--- src/rtl/cmd_queue_arb_pkg.sv ---
// Shared definitions for the command queue arbiter: command word field
// offsets, the lock FSM state type and the queue-id width helper.
`timescale 1ns/1ps
package cmd_queue_arb_pkg;

    // Field offsets inside the 80-bit command word
    localparam int ADDR_LSB = 0;
    localparam int WAIT_LSB = 32;
    localparam int CTRL_LSB = 64;
    localparam int QSEL_LSB = 72;
    localparam int LOCK_BIT = 71;

    typedef enum logic {
        UNLOCKED = 1'b0,
        LOCKED   = 1'b1
    } arb_state_t;

    // Width of a queue index; never narrower than one bit
    function automatic int qid_w(input int nq);
        return (nq > 1) ? $clog2(nq) : 1;
    endfunction

endpackage

--- src/rtl/cmd_queue_arb_rr_pick.sv ---
// Rotate-priority encoder: grants the first requester strictly after the
// pointer, wrapping from NQ-1 back to 0, so the pointer owner is served last.
`timescale 1ns/1ps
module rr_pick #(
    parameter int NQ = 4,
    parameter int IW = 2
) (
    input  logic [NQ-1:0] i_req,
    input  logic [IW-1:0] i_ptr,
    output logic [NQ-1:0] o_gntOnehot,
    output logic [IW-1:0] o_gntIdx,
    output logic          o_any
);

    logic [IW-1:0] w_idx;

    // Scan the requesters in rotated order and keep the first hit
    always_comb begin
        o_gntOnehot = '0;
        o_gntIdx    = '0;
        o_any       = 1'b0;
        w_idx       = '0;
        for (int i = 1; i <= NQ; i++) begin
            w_idx = IW'((int'(i_ptr) + i) % NQ);
            if (!o_any && i_req[w_idx]) begin
                o_any              = 1'b1;
                o_gntIdx           = w_idx;
                o_gntOnehot[w_idx] = 1'b1;
            end
        end
    end

endmodule

--- src/rtl/cmd_queue_arb.sv ---
// Round-robin arbiter that merges NQ FWFT command queues into one single-entry
// FWFT output buffer, with burst lock (ctrl bit 7), lock timeout, per-queue
// enable mask and a sticky underflow flag.
`timescale 1ns/1ps
module cmd_queue_arb
    import cmd_queue_arb_pkg::*;
#(
    parameter int NQ      = 4,
    parameter int B       = 80,
    parameter int LOCK_TO = 16
) (
    input  logic                 clk,
    input  logic                 rst,
    output logic [NQ-1:0]        q_rd_en,
    input  logic [NQ-1:0]        q_empty,
    input  logic [NQ*B-1:0]      q_dout,
    input  logic                 fifo_rd_en,
    output logic                 fifo_empty,
    output logic [B-1:0]         fifo_dout,
    output logic [qid_w(NQ)-1:0] fifo_qid,
    input  logic [NQ-1:0]        QEN_REG,
    output logic                 locked,
    output logic                 err_unf
);

    localparam int IW = qid_w(NQ);
    localparam int CW = $clog2(LOCK_TO + 1);

    arb_state_t    r_state;
    arb_state_t    w_nextState;
    logic          r_valid;
    logic [B-1:0]  r_dout;
    logic [IW-1:0] r_qid;
    logic [IW-1:0] r_ptr;
    logic [CW-1:0] r_cnt;
    logic [CW-1:0] w_nextCnt;
    logic          r_errUnf;

    logic [NQ-1:0] w_elig;
    logic [NQ-1:0] w_lockMask;
    logic [NQ-1:0] w_req;
    logic [NQ-1:0] w_gntOh;
    logic [IW-1:0] w_gntIdx;
    logic          w_any;
    logic          w_canLoad;
    logic          w_load;
    logic          w_pop;
    logic [B-1:0]  w_loadWord;
    logic [7:0]    w_ctrl;
    logic          w_lockBit;

    // While locked the pointer holds the locked queue, so it doubles as L
    assign w_elig     = QEN_REG & ~q_empty;
    assign w_lockMask = {{(NQ-1){1'b0}}, 1'b1} << r_ptr;
    assign w_req      = (r_state == LOCKED) ? (w_elig & w_lockMask) : w_elig;

    rr_pick #(
        .NQ (NQ),
        .IW (IW)
    ) u_pick (
        .i_req       (w_req),
        .i_ptr       (r_ptr),
        .o_gntOnehot (w_gntOh),
        .o_gntIdx    (w_gntIdx),
        .o_any       (w_any)
    );

    assign w_canLoad  = ~r_valid | fifo_rd_en;
    assign w_load     = w_canLoad & w_any & ~rst;
    assign w_pop      = fifo_rd_en & r_valid;
    assign w_loadWord = q_dout[int'(w_gntIdx)*B +: B];
    assign w_ctrl     = w_loadWord[CTRL_LSB +: 8];
    assign w_lockBit  = w_ctrl[LOCK_BIT-CTRL_LSB];

    assign q_rd_en    = w_load ? w_gntOh : '0;
    assign fifo_empty = ~r_valid;
    assign fifo_dout  = r_dout;
    assign fifo_qid   = r_qid;
    assign locked     = (r_state == LOCKED);
    assign err_unf    = r_errUnf;

    // Lock FSM state and timeout counter registers
    always_ff @(posedge clk) begin
        if (rst) begin
            r_state <= UNLOCKED;
            r_cnt   <= '0;
        end else begin
            r_state <= w_nextState;
            r_cnt   <= w_nextCnt;
        end
    end

    // Lock entry on ctrl[7], renewal, release on last word, mask drop or timeout
    always_comb begin
        w_nextState = r_state;
        w_nextCnt   = r_cnt;
        case (r_state)
            UNLOCKED: begin
                if (w_load && w_lockBit) begin
                    w_nextState = LOCKED;
                    w_nextCnt   = '0;
                end
            end
            LOCKED: begin
                if (!QEN_REG[r_ptr]) begin
                    w_nextState = UNLOCKED;
                end else if (w_load) begin
                    if (w_lockBit) begin
                        w_nextCnt = '0;
                    end else begin
                        w_nextState = UNLOCKED;
                    end
                end else if (w_canLoad) begin
                    if (r_cnt == CW'(LOCK_TO - 1)) begin
                        w_nextState = UNLOCKED;
                    end else begin
                        w_nextCnt = r_cnt + 1'b1;
                    end
                end
            end
            default: w_nextState = UNLOCKED;
        endcase
    end

    // Output buffer, round-robin pointer and sticky underflow flag
    always_ff @(posedge clk) begin
        if (rst) begin
            r_valid  <= 1'b0;
            r_dout   <= '0;
            r_qid    <= '0;
            r_ptr    <= IW'(NQ - 1);
            r_errUnf <= 1'b0;
        end else begin
            if (w_load) begin
                r_valid <= 1'b1;
                r_dout  <= w_loadWord;
                r_qid   <= w_gntIdx;
                r_ptr   <= w_gntIdx;
            end else if (w_pop) begin
                r_valid <= 1'b0;
            end
            if (fifo_rd_en && !r_valid) begin
                r_errUnf <= 1'b1;
            end
        end
    end

endmodule
--- config.mk ---
export PLATFORM = ihp-sg13g2
export DESIGN_NAME = cmd_queue_arb
export DESIGN_NICKNAME = d
export VERILOG_FILES = /design/src/rtl/cmd_queue_arb_pkg.sv /design/src/rtl/cmd_queue_arb_rr_pick.sv /design/src/rtl/cmd_queue_arb.sv
export SDC_FILE = /design/constraint.sdc
export NUM_CORES = 1
export LEC_CHECK = 0
export ABC_AREA = 0
export BUFFER_PORTS_ARGS = -buffer_cell sg13g2_buf_2
export CAP_MARGIN = 40
export CORE_MARGIN = 30
export CORE_UTILIZATION = 41
export CTS_CLUSTER_DIAMETER = 80
export DETAILED_ROUTE_END_ITERATION = 7
export PLACE_DENSITY = 0.84
export SLEW_MARGIN = 20
export SYNTH_ARGS = -nofsm -noshare
export SYNTH_HDL_FRONTEND = slang
export SYNTH_HIERARCHICAL = 1
export SYNTH_SLANG_ARGS = --single-unit
--- constraint.sdc ---
create_clock -name clk -period 2.17 [get_ports clk]
set_clock_uncertainty 0.15 [all_clocks]
set_input_delay 0.1085 -clock clk [delete_from_list [all_inputs] [get_ports clk]]
set_output_delay 0.1085 -clock clk [all_outputs]
set_load 0.02 [all_outputs]
==> results.yml, run 1 <==
outcome:
  status: "finished, violations left"
  violations: "fanout limit"
power:
  p_seq_frac: 0.422
  p_clk_frac: 0.254
  intPower_uw: 4900
  ir_drop_uv: 3830
  p_total_uw: 6450
  switching_share: 0.240
  p_leak_uw: 0.632
  power_density_nw_per_um2: 353
  p_comb_frac: 0.324
  p_sw_uw: 1550
clocking:
  cts_tree: "done"
  cts_sinks: 92
  clockRootBuffer: "buf_8"
  cts_buffers: 17
  clk_latency_ns: 0.30
  clock_tree.buffer_depth: 2
  cts_max_level: 4
  clk_pin_slew_ns: 0.03
floorplan:
  die_width_microns: 220
  rows: 42
  die_y_microns: 220
  start_util: 0.415
  die-area_sq_um: 48400
  nWellTaps: 0
  core-area_sq_um: 25300
  pin_count: 420
placement:
  dp_hpwl_microns: 35000
  dpl-instance-area_sq_um: 15300
  gp_congestion: 0.645
  dpl.cell_count: 1045
  io_buffers: 419
logic_synthesis:
  yosysWarnings: 4
  ys_seq_area_frac: 0.430
  synth_cell_types: 31
  ys.flop_type: "dfrbpq_1"
  ys_ff_latch: 92
  synth_cells: 496
  synthesis.area_sq_um: 10500
  synth_area_per_cell_sq_um: 21.1
timing:
  post-route-min-period_ns: 2.07
  worst_pin_slew_ns: 0.326
  fin_tns_setup_ns: 0
  finalMaxSlewViolations: 0
  hold_viol: 0
  whs_ns: 0.00777
  min_period_over_period: 0.953
  max_clock_freq_mhz: 484
  drv_fanout: 1
  setup_viol: 0
  timing.slew.headroom: 0.870
worst_setup_path:
  worst_setup_path_end_kind: "register"
  reg2reg_slack_ns: 0.10
  cp.arrival_ns: 2.10
  cp.required_ns: 2.20
  critPathMaxFanout: 8
  path_class: "reg -> reg"
  cp-start-kind: "register"
detailed_routing:
  drtIter0Drc: 661
  finalWirelength_microns: 48400
  firstDrtPassIters: 4
  wl_per_cell_microns: 40.3
  routed_via_density: 6.03
  ant_nets: 0
  vias: 7245
  drc: 0
finish:
  design_area_sq_um: 18300
  seqCellArea_sq_um: 4510
  fin_cells: 1201
  drive_above_1_share: 0.413
  diodes: 0
  final_cell_mix: "buf_2 (440), dlygate4sd3_1 (123), inv_1 (105), tiehi (92), dfrbpq_1 (90)"
  multi_input_area_sq_um: 4940
  fillers: 1027
  final_common_cell: "buf_2"
  nNetsFinal: 1530
  area_growth_pct: 74.4
global_route:
  grt_util_all_layers: 0.127
  grt_pass1_vias: 7210
  antenna_found_initial: 0
  grt_overflow_total: 0
  grt_max_degree: 17
  grt_first_pass_wirelength_microns: 65000
flow_run:
  maxCapViolations: 0
hold_path:
  hold_class: "in -> reg"
[per-stage QoR]
step	utilization	setup slack, ns
floorplan	-	0.0997
global placement	0.606	0.107
detailed placement	0.606	-0.273
CTS	0.717	0.0158
global route	0.723	-0.0247
finish	0.723	0.102
[cell usage after synthesis, types with 2 or more instances]
library cell	number	area, sq um
and3_1	3	38.1
nand3b_1	2	25.4
buf_8	6	142
nor4_1	2	21.8
buf_1	10	72.6
a221oi_1	3	43.5
buf_2	17	154
nand2_2	2	21.8
nand2b_1	2	18.1
dfrbpq_1	92	4510
nand4_1	3	32.7
buf_4	10	145
nand2_1	7	50.8
and4_1	2	29.0
o21ai_1	14	127
nor3_1	5	45.4
nor2b_1	4	36.3
inv_1	102	555
mux4_1	81	3090
and2_1	10	90.7
nor2_1	9	65.3
a21oi_1	18	163
a22oi_1	84	911
[power by group through the flow]
| stage | Clock (uW) | Sequential [uW] | Combinational, uW |
|---|---|---|---|
| finish | 1640 | 2720 | 2090 |
| global route | 1720 | 2740 | 2190 |
| CTS | 1650 | 2710 | 1990 |
| detailed placement | 0 | 2730 | 1840 |
| global placement | 0 | 2720 | 1800 |
| floorplan | 0 | 2840 | 1030 |
[layer usage]
metal	wire (microns)	global-route usage	share of wire	vias up
Metal5	0	0	0	-
Metal2	24800	0.320	0.51	3478
Metal4	4110	0.0247	0.085	0
Metal3	19400	0.180	0.40	436
Metal1	-	-	-	3331
[registers in the layout, summed over array words and instances, names as in the netlist]
register   flops
r_cnt          5
err_unf        1
locked         1
r_valid        1
r_ptr          2
fifo_dout     80
fifo_qid       2
[critical path, stage by stage, from the launching register on]
cell and delay, ns:
dfrbpq_1 0.23, inv_2 0.10, a21oi_1 0.12, nor3_2 0.08
buf_1 0.09, nor2b_2 0.06, a21oi_1 0.04, o21ai_1 0.12
buf_2 0.11, buf_4 0.12, buf_8 0.09, buf_4 0.15
buf_8 0.10, mux4_1 0.22, a22oi_1 0.11, inv_1 0.05
[logic make-up after synthesis]
logic type / count (synthesis) / share of synthesized area
simple gates: 56 / 0.0511
buf+inv: 145 / 0.102
other cells: 1 / 0.000692
mux: 82 / 0.296
compound gates: 120 / 0.120
flops: 92 / 0.430
[timing repair]
| action | CTS | global route |
|---|---|---|
| setup endpoints to repair | 15 | 82 |
| pin swaps | 1 | 3 |
| hold buffers | 122 | 1 |
| setup buffers | 1 | 11 |
| gates resized for setup | 6 | 14 |
| hold endpoints to repair | 47 | 1 |
[final timing paths]
path	start	end	cells after the start
max	locked$_SDFF_PP0_	fifo_dout[52]$_SDFFE_PP0P_	15
min	q_dout[126]	fifo_dout[46]$_SDFFE_PP0P_	4
max reg2reg	locked$_SDFF_PP0_	fifo_dout[52]$_SDFFE_PP0P_	15
min reg2reg	r_cnt[4]$_SDFFE_PP0P_	r_cnt[4]$_SDFFE_PP0P_	2
[final cells by class]
type	instances	area share
tie cells	92	0.0365
multi-input cells	258	0.270
repair buffers	636	0.374
inverters	102	0.0305
clock inverters	4	0.00119
flip-flops and latches	92	0.247
clock buffers	17	0.0410
Power figures use the tool's default switching activity.
==> run 2: changes to the inputs <==
--- a/config.mk
+++ b/config.mk
@@ -8,7 +8,7 @@
 export ABC_AREA = 0
 export BUFFER_PORTS_ARGS = -buffer_cell sg13g2_buf_2
 export CAP_MARGIN = 40
-export CORE_MARGIN = 30
+export CORE_MARGIN = 20
 export CORE_UTILIZATION = 41
 export CTS_CLUSTER_DIAMETER = 80
 export DETAILED_ROUTE_END_ITERATION = 7
==> results.yml, run 2 (same netlist as run 1, synthesis figures left out) <==
outcome:
  status: "finished, violations left"
  violations: "fanout limit"
finish:
  fin_cells: 1200
  drive_above_1_share: 0.409
  diodes: 0
  final_cell_mix: "buf_2 (439), dlygate4sd3_1 (128), inv_1 (105), dfrbpq_1 (92), tiehi (92)"
  area_growth_pct: 74.6
  final_common_cell: "buf_2"
  finalCoreUtilization: 0.741
  nNetsFinal: 1529
  largest_register_ffs: 80
hold_path:
  hold_class: "in -> reg"
  min_path_cells: 4
floorplan:
  rows: 41
  core-area_sq_um: 24700
  pin_count: 420
  die-area_sq_um: 40000
  nWellTaps: 0
  die_y_microns: 200
  die_width_microns: 200
  start_util: 0.425
clocking:
  clk_latency_ns: 0.30
  clk_pin_slew_ns: 0.03
  clockRootBuffer: "buf_8"
  cts_tree: "done"
  cts_max_level: 4
  clock_tree.buffer_depth: 2
  cts_sinks: 92
  cts_buffers: 17
power:
  ir_drop_uv: 4570
  power_density_nw_per_um2: 351
  switching_share: 0.241
  intPower_uw: 4890
  p_total_uw: 6430
  p_seq_frac: 0.423
  p_comb_frac: 0.322
  p_leak_uw: 0.608
  p_sw_uw: 1550
  p_clk_frac: 0.255
timing:
  setup_viol: 0
  fin_tns_setup_ns: 0
  whs_ns: 0.0168
  drv_fanout: 1
  post-route-min-period_ns: 2.13
  max_clock_freq_mhz: 470
  worst_pin_slew_ns: 0.231
  hold_viol: 0
  timing.slew.headroom: 0.908
  finalMaxSlewViolations: 0
  min_period_over_period: 0.979
detailed_routing:
  drc: 0
  ant_nets: 0
  finalWirelength_microns: 45900
  routed_via_density: 6.29
  wl_per_cell_microns: 38.2
  vias: 7542
  firstDrtPassIters: 5
  drtIter0Drc: 758
global_route:
  grt_util_all_layers: 0.146
  grt_overflow_total: 0
  grt_pass1_vias: 7395
  antenna_found_initial: 0
  grt_max_degree: 17
  grt_first_pass_wirelength_microns: 62300
placement:
  io_buffers: 419
  dpl.cell_count: 1036
  dp_hpwl_microns: 30300
  gp_congestion: 0.676
worst_setup_path:
  worst_setup_path_end_kind: "register"
  critPathMaxFanout: 8
  cp-start-kind: "register"
  cp.required_ns: 2.20
  cp.arrival_ns: 2.15
  worstRegToRegCells: 14
  path_class: "reg -> reg"
flow_run:
  maxCapViolations: 0
run 2: cell count changes in the layout (fill, tap and decap cells not counted), moves of 2 or more:
cell           delta
buf_1             -2
buf_4             -4
dfrbpq_1          +2
dfrbpq_2          -2
dlygate4sd3_1     +5
run 2: metal layers:
layer	GRT usage	wire, microns	up-vias	share of wire
Metal5	0	93	-	0.0020
Metal2	0.364	21500	3583	0.47
Metal3	0.220	19500	614	0.42
Metal4	0.0193	4790	19	0.10
Metal1	-	-	3326	-
run 2: worst paths after layout:
path / slack (ns) / end / start
setup / recovery: 0.04 / fifo_dout[6]$_SDFFE_PP0P_ / r_ptr[1]$_SDFFE_PP1P_
hold / removal: 0.02 / fifo_dout[72]$_SDFFE_PP0P_ / q_dout[312]
setup reg to reg: 0.04 / fifo_dout[6]$_SDFFE_PP0P_ / r_ptr[1]$_SDFFE_PP1P_
hold reg to reg: 0.12 / r_cnt[4]$_SDFFE_PP0P_ / r_cnt[4]$_SDFFE_PP0P_
run 2: layout make-up:
| class | count | area (sq um) |
|---|---|---|
| Timing Repair Buffer | 635 | 6860 |
| Fill cell | 917 | 6390 |
| Multi-Input combinational cell | 258 | 4940 |
| Sequential cell | 92 | 4510 |
| Clock buffer | 17 | 749 |
| Tie cell | 92 | 668 |
| Inverter | 102 | 557 |
| Clock inverter | 4 | 21.8 |
run 2: worst max-delay path, stage by stage, from the launching register on:
cell      delay (ns)
dfrbpq_1        0.21
inv_1           0.08
a21oi_1         0.10
nor3_2          0.10
buf_2           0.13
mux2_2          0.12
a22oi_1         0.06
o21ai_1         0.10
buf_2           0.15
buf_8           0.09
buf_1           0.15
buf_8           0.14
mux4_1          0.26
a22oi_1         0.11
inv_1           0.06
run 2: power groups by stage:
stage / Sequential [uW] / Combinational (uW) / Clock [uW]
after floorplan: 2840 / 1030 / 0
after global placement: 2720 / 1750 / 0
after detailed placement: 2730 / 1780 / 0
after CTS: 2710 / 1940 / 1660
after global routing: 2740 / 2160 / 1720
final: 2720 / 2070 / 1640
run 2: what timing repair did:
action / 4_1_cts / 5_1_grt
gates cloned: 0 / 0
endpoints found under the hold margin: 53 / 1
hold buffers: 126 / 2
pin swaps: 0 / 7
gates resized for setup: 8 / 10
setup endpoints to repair: 30 / 81
setup buffers: 0 / 15
run 2: through the flow:
step | cell area (sq um) | setup WS [ns]
after CTS | 18100 | 0.0383
after detailed placement | 15200 | -0.255
after floorplan | 11100 | 0.0997
final | 18300 | 0.0445
after global placement | 15200 | 0.0353
after global routing | 18300 | -0.0565
==> run 3: changes to the inputs <==
--- a/config.mk
+++ b/config.mk
@@ -9,10 +9,10 @@
 export BUFFER_PORTS_ARGS = -buffer_cell sg13g2_buf_2
 export CAP_MARGIN = 40
 export CORE_MARGIN = 20
-export CORE_UTILIZATION = 41
+export CORE_UTILIZATION = 45
 export CTS_CLUSTER_DIAMETER = 80
 export DETAILED_ROUTE_END_ITERATION = 7
-export PLACE_DENSITY = 0.84
+export PLACE_DENSITY = 0.87
 export SLEW_MARGIN = 20
 export SYNTH_ARGS = -nofsm -noshare
 export SYNTH_HDL_FRONTEND = slang
==> constraint.sdc (replaced) <==
create_clock -name clk -period 2.1 [get_ports clk]
set_clock_uncertainty 0.15 [all_clocks]
set_input_delay 0.105 -clock clk [delete_from_list [all_inputs] [get_ports clk]]
set_output_delay 0.105 -clock clk [all_outputs]
set_load 0.02 [all_outputs]
==> results.yml, run 3 (same netlist as run 1, synthesis figures left out) <==
outcome:
  status: "finished, violations left"
  violations: "fanout limit"
global_route:
  grt_first_pass_wirelength_microns: 65700
  grt_max_degree: 17
  grt_overflow_total: 0
  antenna_found_initial: 0
  grt_pass1_vias: 7484
  grt_util_all_layers: 0.167
finish:
  fillers: 661
  finalCoreUtilization: 0.816
  largest_register_ffs: 80
  nNetsFinal: 1532
  drive_above_1_share: 0.416
  multi_input_area_sq_um: 4950
  final_cell_mix: "buf_2 (438), dlygate4sd3_1 (125), inv_1 (104), tiehi (92), dfrbpq_1 (89)"
  area_growth_pct: 74.6
  final_common_cell: "buf_2"
  diodes: 0
  seqCellArea_sq_um: 4510
detailed_routing:
  vias: 7866
  firstDrtPassIters: 5
  wl_per_cell_microns: 41.0
  finalWirelength_microns: 49300
  drc: 0
  routed_via_density: 6.54
  drtIter0Drc: 1111
  ant_nets: 0
floorplan:
  start_util: 0.468
  rows: 39
  core-area_sq_um: 22400
  nWellTaps: 0
  pin_count: 420
  die_y_microns: 193
  die-area_sq_um: 37100
  die_width_microns: 193
timing:
  worst_pin_slew_ns: 0.227
  whs_ns: 0.00662
  min_period_over_period: 0.974
  post-route-min-period_ns: 2.05
  fin_ws_ns: 0.0549
  drv_fanout: 1
  setup_viol: 0
  hold_viol: 0
  finalMaxSlewViolations: 0
  max_clock_freq_mhz: 489
  grt_setup_unrepaired: "true"
  timing.slew.headroom: 0.909
clocking:
  clockRootBuffer: "buf_8"
  clk_pin_slew_ns: 0.03
  cts_sinks: 92
  cts_max_level: 4
  clk_latency_ns: 0.30
  clock_tree.buffer_depth: 2
  cts_buffers: 17
  cts_tree: "done"
flow_run:
  maxCapViolations: 0
worst_setup_path:
  worst_setup_path_end_kind: "register"
  reg2reg_to: "fifo_dout[18]$_SDFFE_PP0P_"
  cp_num_buf_inv: 5
  crit_top_cell: "buf_8"
  critPathMaxFanout: 8
  worstRegToRegCells: 12
  startpoint: "r_ptr[1]$_SDFFE_PP1P_"
  path_class: "reg -> reg"
  path_delay_family: "buffers and inverters"
  path_cells: "inv_2 -> a21oi_2 -> nor3_2 -> nor2b_2 -> a21oi_1 -> o21ai_1 -> buf_8 -> buf_8 -> buf_4 -> mux4_1 -> a22oi_1 -> inv_1"
  r2r_start: "r_ptr[1]$_SDFFE_PP1P_"
  cp.required_ns: 2.12
  reg2reg_slack_ns: 0.05
  cp.arrival_ns: 2.07
  worstSetupPathDepth: 12
  cp_slowest_stage_delay_ns: 0.27
  critPathSlowestCell: "mux4_1"
  cp-start-kind: "register"
  setup.worst_path.end: "fifo_dout[18]$_SDFFE_PP0P_"
placement:
  gp_congestion: 0.658
  io_buffers: 419
  dpl_worst_slack_ns: -0.182
  dp_hpwl_microns: 30900
power:
  p_leak_uw: 0.480
  p_total_uw: 6680
  ir_drop_uv: 7690
  power_density_nw_per_um2: 365
hold_path:
  hold_class: "in -> reg"
==> run 3: cell count changes in the layout (fill, tap and decap cells not counted), moves of 3 or more <==
cell,before,now
buf_1,47,50
dfrbpq_1,92,89
buf_4,5,13
buf_8,17,13
dlygate4sd3_1,128,125
dfrbpq_2,0,3
==> run 3: how the worst min path moves through the flow <==
stage                                from                         end  slack, ns  cells past startpoint
finish                        q_dout[319]  fifo_dout[79]$_SDFFE_PP0P_      0.007                      4
global route                  q_dout[279]  fifo_dout[39]$_SDFFE_PP0P_     0.0005                      4
CTS                            q_dout[86]   fifo_dout[6]$_SDFFE_PP0P_     0.0002                      4
detailed placement  r_cnt[4]$_SDFFE_PP0P_       r_cnt[4]$_SDFFE_PP0P_       0.11                      2
global placement    r_cnt[4]$_SDFFE_PP0P_       r_cnt[4]$_SDFFE_PP0P_       0.11                      2
floorplan                      fifo_rd_en        err_unf$_SDFFE_PP0P_       0.08                      2
==> run 3: per-stage QoR <==
stage          instance area (sq um)  std cells  setup TNS (ns)
2_1_floorplan                  11100        587               0
3_3_place_gp                   15200       1037               0
3_5_place_dp                   15200       1039           -4.35
4_1_cts                        18100       1187               0
5_1_grt                        18300       1203          -0.258
6_report                       18300       1203               0
==> run 3: routing by layer <==
metal | routed length (microns) | global-route usage
Metal3 | 18300 | 0.217
Metal4 | 6900 | 0.0410
Metal5 | 67 | 0
Metal2 | 24100 | 0.440
==> run 3: worst register-to-register path, stage by stage (launching register included) <==
cell and delay (ns):
dfrbpq_2 0.21, inv_2 0.06, a21oi_2 0.08, nor3_2 0.13
nor2b_2 0.17, a21oi_1 0.06, o21ai_1 0.19, buf_8 0.14
buf_8 0.10, buf_4 0.16, mux4_1 0.27, a22oi_1 0.13
inv_1 0.07
==> run 3: area by class of cell <==
cell class	instances	area share
repair buffers	638	0.374
clock inverters	4	0.00119
flip-flops and latches	92	0.246
multi-input cells	258	0.270
clock buffers	17	0.0409
tie cells	92	0.0365
inverters	102	0.0307
==> run 3: timing repair <==
action	4_1_cts	5_1_grt
pin swaps	3	7
hold endpoints to repair	52	0
setup buffers	2	17
gates resized for setup	9	30
setup endpoints to repair	82	92
hold buffers	125	0
==> run 3: power by group <==
group,internal (uW),switching (uW)
registers,2700,121
clock network,1150,561
logic,1190,958
